## src/rtl/receiver_if.sv

```systemverilog
// Receiver bus interface: groups the upstream four-phase handshake
// (Request/rcvDataIn/Ack) and the downstream show-ahead FIFO port
// (Read/Valid/rcvDataOut/Count/Full).
// The slave modport is the receiver's view; the master modport is the
// view of whatever drives the sender and consumer sides.
interface receiver_if #(
    parameter int DEPTH = 4
);
    localparam int CNT_W  = $clog2(DEPTH) + 1;
    localparam int DATA_W = 16;

    logic              Request;
    logic [DATA_W-1:0] rcvDataIn;
    logic              Ack;
    logic              Read;
    logic              Valid;
    logic [DATA_W-1:0] rcvDataOut;
    logic [CNT_W-1:0]  Count;
    logic              Full;

    modport slave (
        input  Request,
        input  rcvDataIn,
        input  Read,
        output Ack,
        output Valid,
        output rcvDataOut,
        output Count,
        output Full
    );

    modport master (
        output Request,
        output rcvDataIn,
        output Read,
        input  Ack,
        input  Valid,
        input  rcvDataOut,
        input  Count,
        input  Full
    );
endinterface

```

## src/rtl/receiver.sv

```systemverilog
// Four-phase handshake receiver feeding a show-ahead FIFO.
// An IDLE/ACK/WAIT_LOW state machine accepts one word per Request
// assertion and acknowledges it with a single-cycle registered Ack.
// Accepted words are queued in a DEPTH-word FIFO (power of two, 2..16)
// whose head is always visible on rcvDataOut.
// Optional feature: define RCV_WORDCNT_EN to add the 16-bit WordCount
// output counting pushes since reset (wraps at 16'hFFFF).
module receiver #(
    parameter int DEPTH = 4
) (
    input  logic        clk,
    input  logic        Reset,
    receiver_if.slave   bus
`ifdef RCV_WORDCNT_EN
    ,
    output logic [15:0] WordCount
`endif
);

    localparam int DATA_W = 16;
    localparam int PTR_W  = (DEPTH > 1) ? $clog2(DEPTH) : 1;
    localparam int CNT_W  = $clog2(DEPTH) + 1;

    typedef enum logic [1:0] {
        IDLE     = 2'd0,
        ACK      = 2'd1,
        WAIT_LOW = 2'd2
    } state_t;

    state_t             state_q;
    logic               ack_q;

    logic [PTR_W-1:0]   wr_ptr_q, wr_ptr_d;
    logic [PTR_W-1:0]   rd_ptr_q, rd_ptr_d;
    logic [CNT_W-1:0]   count_q,  count_d;
    logic [DATA_W-1:0]  mem_q [DEPTH];

    logic               full;
    logic               not_empty;
    logic               push;
    logic               pop;

    // Fullness is judged on the count held before the edge, so a Read in
    // the same cycle cannot open room for a push while Full is high.
    assign full      = (count_q == CNT_W'(DEPTH));
    assign not_empty = (count_q != '0);
    assign push      = (state_q == IDLE) && bus.Request && !full;
    assign pop       = bus.Read && not_empty;

    // Handshake sequencer: accept in IDLE, pulse Ack for one cycle, then
    // wait for the sender to drop Request so one assertion gives one push.
    always_ff @(posedge clk or negedge Reset) begin
        if (!Reset) begin
            state_q <= IDLE;
            ack_q   <= 1'b0;
        end else begin
            unique case (state_q)
                IDLE: begin
                    if (push) begin
                        state_q <= ACK;
                        ack_q   <= 1'b1;
                    end else begin
                        state_q <= IDLE;
                        ack_q   <= 1'b0;
                    end
                end
                ACK: begin
                    state_q <= WAIT_LOW;
                    ack_q   <= 1'b0;
                end
                WAIT_LOW: begin
                    ack_q <= 1'b0;
                    if (!bus.Request) begin
                        state_q <= IDLE;
                    end else begin
                        state_q <= WAIT_LOW;
                    end
                end
                default: begin
                    state_q <= IDLE;
                    ack_q   <= 1'b0;
                end
            endcase
        end
    end

    // Next pointer/occupancy values; pointers wrap naturally at DEPTH
    // because DEPTH is a power of two.
    always_comb begin
        wr_ptr_d = wr_ptr_q;
        rd_ptr_d = rd_ptr_q;
        count_d  = count_q;
        if (push) begin
            wr_ptr_d = wr_ptr_q + PTR_W'(1);
        end
        if (pop) begin
            rd_ptr_d = rd_ptr_q + PTR_W'(1);
        end
        unique case ({push, pop})
            2'b10:   count_d = count_q + CNT_W'(1);
            2'b01:   count_d = count_q - CNT_W'(1);
            default: count_d = count_q;
        endcase
    end

    // FIFO control state; reset discards all queued words.
    always_ff @(posedge clk or negedge Reset) begin
        if (!Reset) begin
            wr_ptr_q <= '0;
            rd_ptr_q <= '0;
            count_q  <= '0;
        end else begin
            wr_ptr_q <= wr_ptr_d;
            rd_ptr_q <= rd_ptr_d;
            count_q  <= count_d;
        end
    end

    // FIFO storage; contents are left untouched by reset.
    always_ff @(posedge clk) begin
        if (push) begin
            mem_q[wr_ptr_q] <= bus.rcvDataIn;
        end
    end

    assign bus.Ack        = ack_q;
    assign bus.Valid      = not_empty;
    assign bus.rcvDataOut = mem_q[rd_ptr_q];
    assign bus.Count      = count_q;
    assign bus.Full       = full;

`ifdef RCV_WORDCNT_EN
    logic [15:0] word_cnt_q, word_cnt_d;

    // Push tally; wraps from 16'hFFFF to zero.
    always_comb begin
        word_cnt_d = word_cnt_q;
        if (push) begin
            word_cnt_d = word_cnt_q + 16'd1;
        end
    end

    // Push tally register, cleared by reset.
    always_ff @(posedge clk or negedge Reset) begin
        if (!Reset) begin
            word_cnt_q <= '0;
        end else begin
            word_cnt_q <= word_cnt_d;
        end
    end

    assign WordCount = word_cnt_q;
`endif

    // Occupancy must stay within 0..DEPTH and Ack only appears in ACK.
    always_ff @(posedge clk) begin
        if (Reset) begin
            assert (count_q <= CNT_W'(DEPTH))
                else $error("receiver: count above DEPTH");
            assert (!ack_q || (state_q == ACK))
                else $error("receiver: Ack outside ACK state");
        end
    end

endmodule
```

## src/flat_wrapper.sv

```systemverilog
// flat-port wrapper written by rule: the top's interface ports become plain ports
module receiver_flat 
#(
    parameter int DEPTH = 4
)
  (clk, Reset, bus_Request, bus_rcvDataIn, bus_Read, bus_Ack, bus_Valid, bus_rcvDataOut, bus_Count, bus_Full);
  receiver_if #(.DEPTH(DEPTH)) bus_i ();
  input  logic clk;
  input  logic Reset;
  input wire logic [$bits(bus_i.Request)-1:0] bus_Request;
  input wire logic [$bits(bus_i.rcvDataIn)-1:0] bus_rcvDataIn;
  input wire logic [$bits(bus_i.Read)-1:0] bus_Read;
  output wire logic [$bits(bus_i.Ack)-1:0] bus_Ack;
  output wire logic [$bits(bus_i.Valid)-1:0] bus_Valid;
  output wire logic [$bits(bus_i.rcvDataOut)-1:0] bus_rcvDataOut;
  output wire logic [$bits(bus_i.Count)-1:0] bus_Count;
  output wire logic [$bits(bus_i.Full)-1:0] bus_Full;
  assign bus_i.Request = bus_Request;
  assign bus_i.rcvDataIn = bus_rcvDataIn;
  assign bus_i.Read = bus_Read;
  assign bus_Ack = bus_i.Ack;
  assign bus_Valid = bus_i.Valid;
  assign bus_rcvDataOut = bus_i.rcvDataOut;
  assign bus_Count = bus_i.Count;
  assign bus_Full = bus_i.Full;
  receiver #(.DEPTH(DEPTH)) u_core (.clk(clk), .Reset(Reset), .bus(bus_i));
endmodule
```

## config.mk

```make
export PLATFORM = ihp-sg13g2
export DESIGN_NAME = receiver_flat
export DESIGN_NICKNAME = d
export VERILOG_FILES = /design/src/rtl/receiver_if.sv /design/src/rtl/receiver.sv /design/src/flat_wrapper.sv
export SDC_FILE = /design/constraint.sdc
export NUM_CORES = 1
export LEC_CHECK = 0
export BUFFER_PORTS_ARGS = -buffer_cell sg13g2_buf_2
export CAP_MARGIN = 5
export CORE_ASPECT_RATIO = 1.1
export CORE_MARGIN = 24
export CORE_UTILIZATION = 57
export CTS_BUF_LIST = sg13g2_buf_16
export DETAILED_ROUTE_END_ITERATION = 10
export PLACE_DENSITY_LB_ADDON = 0.25
export REMOVE_ABC_BUFFERS = 1
export SKIP_LAST_GASP = 1
export SLEW_MARGIN = 20
export SYNTH_ARGS = -nofsm -noshare
export SYNTH_HDL_FRONTEND = slang
export SYNTH_SLANG_ARGS = --single-unit
```

## constraint.sdc

```tcl
create_clock -name clk -period 1.3 [get_ports clk]
set_input_delay 0 -clock clk [delete_from_list [all_inputs] [get_ports clk]]
set_output_delay 0 -clock clk [all_outputs]
set_load 0.05 [all_outputs]
```

After elaboration in Yosys (flattened, before gate mapping) --
Memory sizes are Yosys's and may differ from the RTL's. Cells that the tools add are included.
Cells by class: multiplexer cells 7, reductions and logical operators 7, add/subtract/negate cells 4, equality and inequality tests 5
Operators by type and width (number):
- $pmux 2 s3 | 1
- $pmux 3 s2 | 1
- $add 2x1->2 const B | 2
- $eq 2x1->1 const B | 2
- $eq 2x2->1 const B | 2
- $mux 1 | 4
- $add 3x1->3 const B | 1
- $eq 3x3->1 const B | 1
- $logic_and 1x1->1 | 3
- $reduce_bool 3->1 | 1
- $sub 3x1->3 const B | 1
- $logic_not 2->1 | 1
- $mux 2 | 1
- $reduce_bool 2->1 | 1
- $logic_not 1->1 | 1
Word-level totals: input bits 20, bits in writable memories 64, flip-flop bits (word level) 10, memories 1, output and inout bits 22
Memories:
- u_core.mem_q | words 4, width 16, read ports 1, clocked after Yosys merged registers in 0, wr ports 1, RTL line receiver.sv:36 | logic [DATA_W-1:0] mem_q [DEPTH];

Longest topological paths before layout --
Gate-level depths: netlist of the first run.
word-level depth 5, gate-level depth with buffers 7

Worst setup path after synthesis of the first run --
No wires, ideal clock.
path kind reg2reg, from register u_core.count_q[0] (netlist: u_core.bus.Count[0]), to memory u_core.mem_q[3][10], data required time 1.178 ns, setup time 0.122 ns, slack 0.119 ns, period minus slack after synthesis 1.181 ns, cell stages (with the launch flop) 8, buffers on the path 3, arrival 1.059 ns, cell sequence dfrbpq_1 > buf_8 > nor2_1 > nand2_2 > nand4_1 > buf_4 > buf_16 > mux2_1
Between the ends: longest elaborated chain between the ends 5
RTL lines:
- start: declaration | RTL line receiver.sv:35 | logic [CNT_W-1:0] count_q, count_d;
- start signal: assignment | RTL line receiver.sv:115 | count_q <= count_d;
- $eq 3x3->1 | RTL line receiver.sv:45 | assign full = (count_q == CNT_W'(DEPTH));
- $logic_not 1->1 | RTL line receiver.sv:47 | assign push = (state_q == IDLE) && bus.Request && !full;
- $logic_and 1x1->1 | RTL line receiver.sv:47
- $mux 1 | RTL line receiver.sv:121 | if (push) begin
- $mux 1 (not written as such) | RTL line receiver.sv:122 | mem_q[wr_ptr_q] <= bus.rcvDataIn;
- end: declaration | RTL line receiver.sv:36
Every way passes these cells.

Final worst setup path of the first run --
from register u_core.rd_ptr_q[0], to output port bus_rcvDataOut[7]
Between the ends: longest elaborated chain between the ends 1
RTL lines:
- start: declaration | RTL line receiver.sv:34 | logic [PTR_W-1:0] rd_ptr_q, rd_ptr_d;
- start signal: assignment | RTL line receiver.sv:114 | rd_ptr_q <= rd_ptr_d;
- $mem_v2 4x16
- end: declaration | RTL line flat_wrapper.sv:15 | output wire logic [$bits(bus_i.rcvDataOut)-1:0] bus_rcvDataOut;
Every way passes these cells.

==> reports/results.ini, run 1 <==
[outcome]
status=complete, but fails checks
violations=max-fanout violations

[timing]
setup_viol=0
finalHoldViolations=0
fin_crit_ns=1.18
relSlewSlack_pct=88.4
fmax_mhz=847
post-route-period-util_pct=90.8
drv_fanout=1
worst_slack_ns=0.119
rsz0062_at_grt=false
worstMarginPinSlew_ns=0.292
finalSetupTns_ns=0
maxSlewViolCount=0
fin_skew_ns=0.0108

[cells_and_area]
antennaDiodeCount=0
final_common_cell=dfrbpq_1
final_cells=354
fin_nets=369
area_growth_pct=28.3
final_layout_size_suffix_gt1_share_pct=25.7
final_cell_mix=dfrbpq_1, tiehi, buf_2, mux2_1, mux2_2

[synth]
synth-seq-area-share_pct=58.7
postSynthCellCount=206
yosys.area.top_type=dfrbpq_1
synth_area_leaders=dfrbpq_1, mux2_1, mux4_1
ys_ff_latch=73
syn_area_mm2=0.00609
syn_avg_cell_area_um2=29.6
synth_cell_types=26
yosys_warnings=1
synth_top_area_share_pct=58.7

[routing]
wl_metal2_mm=5.42
vias=1931
wl_metal4_um=10
drc=0
ant_nets=0
vias_per_cell=5.45
avgRoutedWirePerCell_um=26.8
first_iter_violations=86
routed_wl_mm=9.49
drt_first_pass_iters=4
metal3_wirelength_mm=4.06

[global_routing]
grt_first_pass_wirelength_mm=14.6
grt_pass1_vias=2188
grt_antenna_before_repair=0
grt_usage_pct=5.92
grt_start_max_net_pins=17
grt-ovfl-total=0

[critical_path]
cp_common_cell=buf_2
critical_path_class=flop to output port
crit_path_start_kind=flop
required_ns=1.30
setup.worst_path.end_class=output port
slowest_stage=dfrbpq_1
crit_arrival_ns=1.18
path_cells=buf_2 -> mux4_1 -> buf_2
slowest_delay_ns=0.30
path_max_fanout=7

[clock_tree]
clock_latency_ns=0.21
cts_resized=0
h-tree-depth=4
cts.sinks=73
cts_buffers=17
cts_tree=done
clk_pin_slew_ns=0.02
cts_max_path_buffers=2
cts-root-buf=buf_16

[place]
dp.cells=318
dp_hpwl_mm=7.11
port_buffers=41
pre_cts_ws_ns=0.163
gp_congestion=0.502

[hold_path]
hp-class=input port to flop

[floorplan]
start_util_pct=58.5
nWellTaps=0
rows=28
ios=42
dieArea_mm2=0.0229
die_h_um=156
coreArea_mm2=0.0104
die_w_um=147

[pwr]
p_leak_nw=232
ir_drop_v=0.0101
power.density_mw_per_mm2=1420

[job]
maxCapViolCount=0

metal layers:
metal | part of all wire, % | up-vias | global-route usage (%)
Metal3 | 43 | 6 | 8.92
Metal4 | 0.11 | 0 | 0
Metal5 | 0 | - | 0
Metal2 | 57 | 864 | 15.6
Metal1 | - | 1061 | -
state kept, by name, summed over array words and instances (netlist names):
signal,count
u_core.wr_ptr_q,2
u_core.state_q,2
u_core.bus.Count,3
u_core.mem_q,64
u_core.rd_ptr_q,2
report_power, final:
part / internal (mW) / switching, mW
clock network: 1.90 / 0.745
registers: 4.57 / 0.436
logic: 1.76 / 1.69
total: 8.22 / 2.87
worst paths after layout:
check	start	to	slack, ns	depth (start not counted)
setup / recovery	u_core.rd_ptr_q[0]$_DFFE_PN0P_	bus_rcvDataOut[7]	0.12	3
hold / removal	bus_rcvDataIn[0]	u_core.mem_q[1][0]$_DFFE_PP_	0.007	2
setup reg to reg	u_core.state_q[0]$_DFF_PN0_	u_core.mem_q[3][1]$_DFFE_PP_	0.16	5
hold reg to reg	u_core.state_q[0]$_DFF_PN0_	u_core.state_q[1]$_DFF_PN0_	0.31	2
max in group asynchronous	Reset	u_core.wr_ptr_q[1]$_DFFE_PN0P_	0.70	3
min in group asynchronous	Reset	u_core.bus.Count[0]$_DFFE_PN0P_	0.32	2
area by class of cell:
type	instances	area [um2]
Tie cell	64	464
Fill cell	413	2600
Timing Repair Buffer	74	757
Clock buffer	17	771
Multi-Input combinational cell	114	2180
Sequential cell	73	3580
Clock inverter	7	38.1
Inverter	5	27.2
kinds of logic (layout without fill, tap and decap cells):
group                     after synthesis  in the layout  synth area share [%]
DFF                                    73             73                  58.7
muxes                                  80             80                  29.8
other                                   1             64                 0.119
and+or+nand+nor                        24             24                  4.08
AOI/OAI and AO/OA                       5              5                 0.744
buffers and inverters                  18            103                  5.39
xor gates and xnor gates                5              5                  1.19
what timing repair did:
| action | CTS | global route |
|---|---|---|
| hold buffers | 6 | 6 |
| endpoints found under the hold margin | 9 | 13 |
| setup buffers | 0 | 0 |
synthesized netlist by cell type:
cell and number:
nand2b_1 2, nand4_1 5, nand3_1 3, nor2_1 1, dfrbpq_1 73, nand2_2 1, mux4_1 16, a21oi_1 2
buf_2 1, buf_4 5, o21ai_1 3, inv_1 5, buf_16 4, or3_1 1, xnor2_1 5, nand2_1 3
tiehi 1, nand3b_1 3, buf_1 2, mux2_2 24, nand2b_2 1, nor3_1 2, and4_1 1, buf_8 1
mux2_1 40, nor2_2 1
metrics by stage:
stage	cell area, um2	hold slack, ns	util [%]	total power, mW
after floorplan	6250	0.0970	-	7.59
after global placement	6810	0.165	65.4	8.42
after detailed placement	6810	0.166	65.4	8.51
after CTS	7720	0.000111	74.1	11.2
after global routing	7810	0.000983	75.0	11.6
final	7810	0.00663	75.0	11.1
critical path, delay by kind of cell, from the launching register on:
| kind | cells | cell delay (ns) |
|---|---|---|
| mux | 1 | 0.28 |
| buf+inv | 2 | 0.39 |
| flops | 1 | 0.30 |
(Power assumes the default switching activity.)
==> run 2: changes to the inputs <==
Settings changed: BUFFER_PORTS_ARGS -buffer_cell sg13g2_buf_2 to default, CORE_UTILIZATION 57 to 61, DONT_BUFFER_PORTS from default to 1.
==> run 2 against run 1 <==
Critical path type is now flop to flop. Highest routed layer unchanged. Worst hold slack better by 0.28 ns. Sequential power about the same. Utilization up 3.0 points. The flow still finishes with violations (max-fanout violations).
==> reports/results.ini, run 2 (synthesis gave the netlist of run 1 again) <==
[outcome]
status=complete, but fails checks  ; unchanged
violations=max-fanout violations  ; unchanged

[critical_path]
crit_arrival_ns=1.29  ; was 1.18 ns
required_ns=1.39  ; was 1.30 ns
path_cells=nand2b_2 -> nor2_2 -> nand4_1 -> buf_1 -> mux2_1  ; was buf_2 -> mux4_1 -> buf_2
critPathLaunch=u_core.state_q[0]$_DFF_PN0_  ; was u_core.rd_ptr_q[0]$_DFFE_PN0P_
regToRegEndpoint=u_core.mem_q[2][7]$_DFFE_PP_  ; was u_core.mem_q[3][1]$_DFFE_PP_
critical_path_class=flop to flop  ; was flop to output port
slowest_delay_ns=0.27  ; was 0.30 ns
r2r_start=u_core.state_q[0]$_DFF_PN0_  ; unchanged
crit_buf_inv=1  ; was 2
crit_path_start_kind=flop  ; unchanged
crit_family=simple AND/OR/NAND/NOR gates  ; was buffers and inverters
setup.worst_path.end=u_core.mem_q[2][7]$_DFFE_PP_  ; was bus_rcvDataOut[7]
r2r_cells=5  ; unchanged
slowest_stage=nand4_1  ; was dfrbpq_1
setup.worst_path.end_class=flop  ; was output port
r2r_slack_ns=0.10  ; was 0.16 ns
path_max_fanout=6  ; was 7
crit_cells=5  ; was 3

[clock_tree]
clock_latency_ns=0.21  ; about the same
h-tree-depth=4  ; unchanged
cts_buffers=17  ; unchanged
cts-root-buf=buf_16  ; unchanged
cts.sinks=73  ; unchanged
clk_pin_slew_ns=0.02  ; about the same
cts_max_path_buffers=2  ; unchanged
cts_tree=done  ; unchanged

[floorplan]
coreArea_mm2=0.00970  ; was 0.0104 mm2
die_w_um=143  ; was 147 um
nWellTaps=0  ; unchanged
dieArea_mm2=0.0219  ; was 0.0229 mm2
rows=27  ; was 28
die_h_um=153  ; was 156 um
ios=42  ; unchanged
start_util_pct=62.8  ; was 58.5%

[timing]
maxSlewViolCount=0  ; unchanged
rsz0062_at_grt=false  ; unchanged
relSlewSlack_pct=86.2  ; was 88.4%
fmax_mhz=836  ; was 847 MHz
post-route-period-util_pct=92.0  ; was 90.8%
drv_fanout=1  ; unchanged
worstMarginPinSlew_ns=0.346  ; was 0.292 ns
finalHoldViolations=0  ; unchanged
fin_crit_ns=1.20  ; was 1.18 ns
setup_viol=0  ; unchanged
fin_skew_ns=0.00633  ; was 0.0108 ns

[global_routing]
grt_usage_pct=6.15  ; was 5.92%
grt_start_max_net_pins=17  ; unchanged
grt-ovfl-total=0  ; unchanged
grt_first_pass_wirelength_mm=14.4  ; was 14.6 mm
grt_antenna_before_repair=0  ; unchanged
grt_pass1_vias=2123  ; was 2188

[cells_and_area]
final_layout_size_suffix_gt1_share_pct=14.8  ; was 25.7%
fillers=333  ; was 413
fin_area_mm2=0.00757  ; was 0.00781 mm2
final_cell_mix=dfrbpq_1, tiehi, mux2_1, mux2_2, buf_1  ; was dfrbpq_1, tiehi, buf_2, mux2_1, mux2_2
final_common_cell=dfrbpq_1  ; unchanged
top_register=u_core.mem_q  ; unchanged
largest_reg_flops=64  ; unchanged
multi_input_area_mm2=0.00218  ; unchanged
final_util_pct=78.0  ; was 75.0%
area_growth_pct=24.2  ; was 28.3%
antennaDiodeCount=0  ; unchanged
regArea_mm2=0.00358  ; unchanged
fin_nets=340  ; was 369

[place]
dp_hpwl_mm=6.78  ; was 7.11 mm
port_buffers=0  ; was 41
gp_congestion=0.467  ; was 0.502
dpl_cell_area_mm2=0.00643  ; was 0.00681 mm2

[routing]
ant_nets=0  ; unchanged
routed_wl_mm=9.27  ; was 9.49 mm
first_iter_violations=75  ; was 86
vias_per_cell=5.86  ; was 5.45
vias=1905  ; was 1931
avgRoutedWirePerCell_um=28.5  ; was 26.8 um
drc=0  ; unchanged
drt_first_pass_iters=4  ; unchanged

[job]
maxCapViolCount=0  ; unchanged

[pwr]
ir_drop_v=0.00745  ; was 0.0101 V
power.density_mw_per_mm2=1420  ; about the same
p_leak_nw=205  ; was 232 nW

[hold_path]
hp-class=input port to asynchronous set/reset pin  ; was input port to flop

## run 2: changes by cell type in the layout (fill, tap and decap cells not counted), sizes merged
cell | before | now
dlygate4sd3 | 12 | 19
buf | 79 | 43
## run 2: worst min path at each step
stage | from | end | cells after the start
5_1_grt | Reset | u_core.wr_ptr_q[1]$_DFFE_PN0P_ | 1
2_1_floorplan | Reset | u_core.bus.Count[0]$_DFFE_PN0P_ | 0
6_report | Reset | u_core.wr_ptr_q[1]$_DFFE_PN0P_ | 1
3_5_place_dp | Reset | u_core.state_q[1]$_DFF_PN0_ | 0
4_1_cts | u_core.wr_ptr_q[1]$_DFFE_PN0P_ | u_core.wr_ptr_q[1]$_DFFE_PN0P_ | 1
3_3_place_gp | Reset | u_core.wr_ptr_q[0]$_DFFE_PN0P_ | 0
## run 2: layout make-up
type                       count  area share, %
inverter                       5          0.360
clock buffer                  17           10.2
timing repair buffer          45           6.76
tie                           64           6.14
clock inverter                 7          0.503
multi-input combinational    114           28.8
sequential                    73           47.2
## run 2: repair_timing
item,in CTS,in global routing
hold endpoints to repair,79,0
hold buffers,19,0
gates resized for setup,0,0
setup buffers,0,1
setup endpoints to repair,0,14
## run 2: stage by stage
step                      setup WS (ns)  TNS, ns  total power, mW  instances  hold slack, ns
after floorplan                  -0.435   -25.96             7.59        256          0.0970
after CTS                        0.0183        0             10.8        323           0.311
after global routing            0.00283        0             11.2        325           0.276
after global placement           0.0764        0             8.04        280           0.101
after detailed placement         0.0301        0             8.10        280           0.101
final                             0.104        0             10.8        325           0.283
## run 2: worst reg2reg max path: stages, from the launching register on
cell	delay, ns
dfrbpq_1	0.17
nand2b_2	0.13
nor2_2	0.13
nand4_1	0.27
buf_1	0.21
mux2_1	0.17
## run 2: per-layer routing
layer   track usage (%)  wire length (um)  vias to the layer above
Metal1                -                 -                     1004
Metal2             15.8              5240                      891
Metal3             9.43              3980                       10
Metal4                0                50                        0
Metal5                0                 0                        -
## run 2: report_power, final
| group | internal [mW] | switching (mW) |
|---|---|---|
| combinational | 1.47 | 1.67 |
| clock | 1.90 | 0.737 |
| sequential | 4.57 | 0.413 |
| total | 7.94 | 2.82 |
==> run 3: changes to the inputs <==
Clock period 1.3 ns to 1.22 ns, I/O delays scaled along.
==> run 3 against run 2 <==
The run still ends with max-fanout violations unresolved. Die area unchanged. Utilization increased by 3.3 points. Count of clock-buffer cells in the layout unchanged. Fmax increased by 1.5%. Sequential cell count unchanged. First-iteration DRC count increased by 9.3%. Largest power group unchanged.
==> reports/results.ini, run 3 (synthesis gave the netlist of run 1 again) <==
[global_routing]
grt_first_pass_wirelength_mm=15.1  ; was 14.4 mm
grt-ovfl-total=0  ; unchanged
grt_antenna_before_repair=0  ; unchanged
grt_pass1_vias=2098  ; was 2123
grt_start_max_net_pins=17  ; unchanged
grt_usage_pct=6.44  ; was 6.15%

[cells_and_area]
top_register=u_core.mem_q  ; unchanged
final_layout_size_suffix_gt1_share_pct=19.0  ; was 14.8%
final_cell_mix=dfrbpq_1, tiehi, mux2_1, mux2_2, buf_1  ; unchanged
regArea_mm2=0.00358  ; unchanged
largest_reg_flops=64  ; unchanged
fin_area_mm2=0.00789  ; was 0.00757 mm2
fin_nets=358  ; was 340
final_util_pct=81.3  ; was 78.0%
fillers=297  ; was 333
final_common_cell=dfrbpq_1  ; unchanged
multi_input_area_mm2=0.00218  ; unchanged
area_growth_pct=29.4  ; was 24.2%
antennaDiodeCount=0  ; unchanged

[routing]
drc=0  ; unchanged
avgRoutedWirePerCell_um=28.4  ; was 28.5 um
ant_nets=0  ; unchanged
vias=1976  ; was 1905
routed_wl_mm=9.75  ; was 9.27 mm
drt_first_pass_iters=4  ; unchanged
vias_per_cell=5.76  ; was 5.86
first_iter_violations=82  ; was 75

[pwr]
comb_power_share_pct=33.7  ; was 29.2%
power.density_mw_per_mm2=1560  ; was 1420 mW/mm2
ir_drop_v=0.00892  ; was 0.00745 V
p_leak_nw=197  ; was 205 nW
p_seq_share_pct=43.4  ; was 46.3%
clkPwrFrac_pct=22.9  ; was 24.5%
power_switching_mw=3.16  ; was 2.82 mW
p_int_mw=9.12  ; was 7.94 mW
p_sw_share_pct=25.7  ; was 26.2%

[place]
port_buffers=0  ; unchanged
dpl_cell_area_mm2=0.00672  ; was 0.00643 mm2
dp_hpwl_mm=7.01  ; was 6.78 mm
gp_congestion=0.465  ; was 0.467

[floorplan]
coreArea_mm2=0.00970  ; unchanged
die_h_um=153  ; unchanged
die_w_um=143  ; unchanged
nWellTaps=0  ; unchanged
dieArea_mm2=0.0219  ; unchanged
ios=42  ; unchanged
start_util_pct=62.8  ; unchanged
rows=27  ; unchanged

[timing]
post-route-period-util_pct=96.6  ; was 92.0%
fin_crit_ns=1.18  ; was 1.20 ns
fmax_mhz=849  ; was 836 MHz
maxSlewViolCount=0  ; unchanged
finalHoldViolations=0  ; unchanged
relSlewSlack_pct=85.9  ; was 86.2%
worstMarginPinSlew_ns=0.353  ; was 0.346 ns
drv_fanout=1  ; unchanged
finalSetupTns_ns=0  ; unchanged
holdWs_ns=0.0102  ; was 0.283 ns
setup_viol=0  ; unchanged
fin_skew_ns=0.00923  ; was 0.00633 ns

[outcome]
status=complete, but fails checks  ; unchanged
violations=max-fanout violations  ; unchanged

[critical_path]
r2r_slack_ns=0.04  ; was 0.10 ns
crit_path_start_kind=flop  ; unchanged
r2r_start=u_core.bus.Count[1]$_DFFE_PN0P_  ; was u_core.state_q[0]$_DFF_PN0_
crit_arrival_ns=1.25  ; was 1.29 ns
setup.worst_path.end_class=flop  ; unchanged
required_ns=1.30  ; was 1.39 ns
path_cells=buf_1 -> or3_1 -> nand2_1 -> o21ai_1 -> xnor2_1  ; was nand2b_2 -> nor2_2 -> nand4_1 -> buf_1 -> mux2_1
slowest_stage=buf_1  ; was nand4_1
path_max_fanout=8  ; was 6
slowest_delay_ns=0.29  ; was 0.27 ns
critical_path_class=flop to flop  ; unchanged
critPathLaunch=u_core.bus.Count[1]$_DFFE_PN0P_  ; was u_core.state_q[0]$_DFF_PN0_

[clock_tree]
cts.sinks=73  ; unchanged
h-tree-depth=4  ; unchanged
clock_latency_ns=0.21  ; about the same
cts_tree=done  ; unchanged
clk_pin_slew_ns=0.02  ; about the same
cts_buffers=17  ; unchanged
cts-root-buf=buf_16  ; unchanged
cts_max_path_buffers=2  ; unchanged

[hold_path]
hp-class=input port to flop  ; was input port to asynchronous set/reset pin
hp-start=bus_Read

[job]
maxCapViolCount=0  ; unchanged

==> run 3: cell count changes in the layout (fill, tap and decap cells not counted), sizes merged <==
| cell | previous run | this run |
|---|---|---|
| buf | 43 | 61 |
==> run 3: final timing paths <==
check,to,cells after the start
setup / recovery,u_core.bus.Count[0]$_DFFE_PN0P_,5
hold / removal,u_core.bus.Count[1]$_DFFE_PN0P_,3
setup reg to reg,u_core.bus.Count[0]$_DFFE_PN0P_,5
hold reg to reg,u_core.mem_q[2][6]$_DFFE_PP_,1
max in group asynchronous,u_core.rd_ptr_q[0]$_DFFE_PN0P_,2
min in group asynchronous,u_core.wr_ptr_q[1]$_DFFE_PN0P_,1
==> run 3: metrics by stage <==
stage          instances  setup slack, ns  power, mW
3_3_place_gp         294            0.104       9.34
6_report             343           0.0415       12.3
3_5_place_dp         294           0.0824       9.43
5_1_grt              343         -0.00587       12.7
4_1_cts              337           0.0434       12.3
2_1_floorplan        256           -0.515       8.08
==> run 3: power by group through the flow <==
| stage | Combinational [mW] | Sequential [mW] | Clock, mW |
|---|---|---|---|
| after global routing | 4.38 | 5.44 | 2.93 |
| after detailed placement | 4.08 | 5.35 | 0 |
| after global placement | 4.03 | 5.31 | 0 |
| after floorplan | 2.71 | 5.37 | 0 |
| after CTS | 4.17 | 5.34 | 2.84 |
| final | 4.13 | 5.33 | 2.82 |
==> run 3: area by class of cell <==
class / instances / share of cell area (%)
clock buffer: 17 / 9.78
timing repair buffer: 63 / 10.5
clock inverter: 7 / 0.483
tie: 64 / 5.89
inverter: 5 / 0.345
multi-input combinational: 114 / 27.7
sequential: 73 / 45.4
==> run 3: worst max-delay path: cells and delay by family, from the launching register on <==
kind	cells	cell delay [ns]
and+or+nand+nor	2	0.31
buffers and inverters	1	0.29
DFF	1	0.18
AOI/OAI and AO/OA	1	0.15
xor gates and xnor gates	1	0.12
==> run 3: what timing repair did <==
| action | CTS | global route |
|---|---|---|
| resized for setup | 0 | 1 |
| endpoints found under the setup margin | 0 | 26 |
| setup buffers | 0 | 5 |
| endpoints found under the hold margin | 78 | 0 |
| hold buffers | 19 | 0 |
==> run 3: metal layers <==
| layer | global-route usage, % | vias to the layer above | wire length [um] |
|---|---|---|---|
| Metal5 | 0 | - | 0 |
| Metal4 | 0 | 0 | 155 |
| Metal2 | 16.4 | 901 | 5450 |
| Metal3 | 9.94 | 36 | 4140 |
| Metal1 | - | 1039 | - |
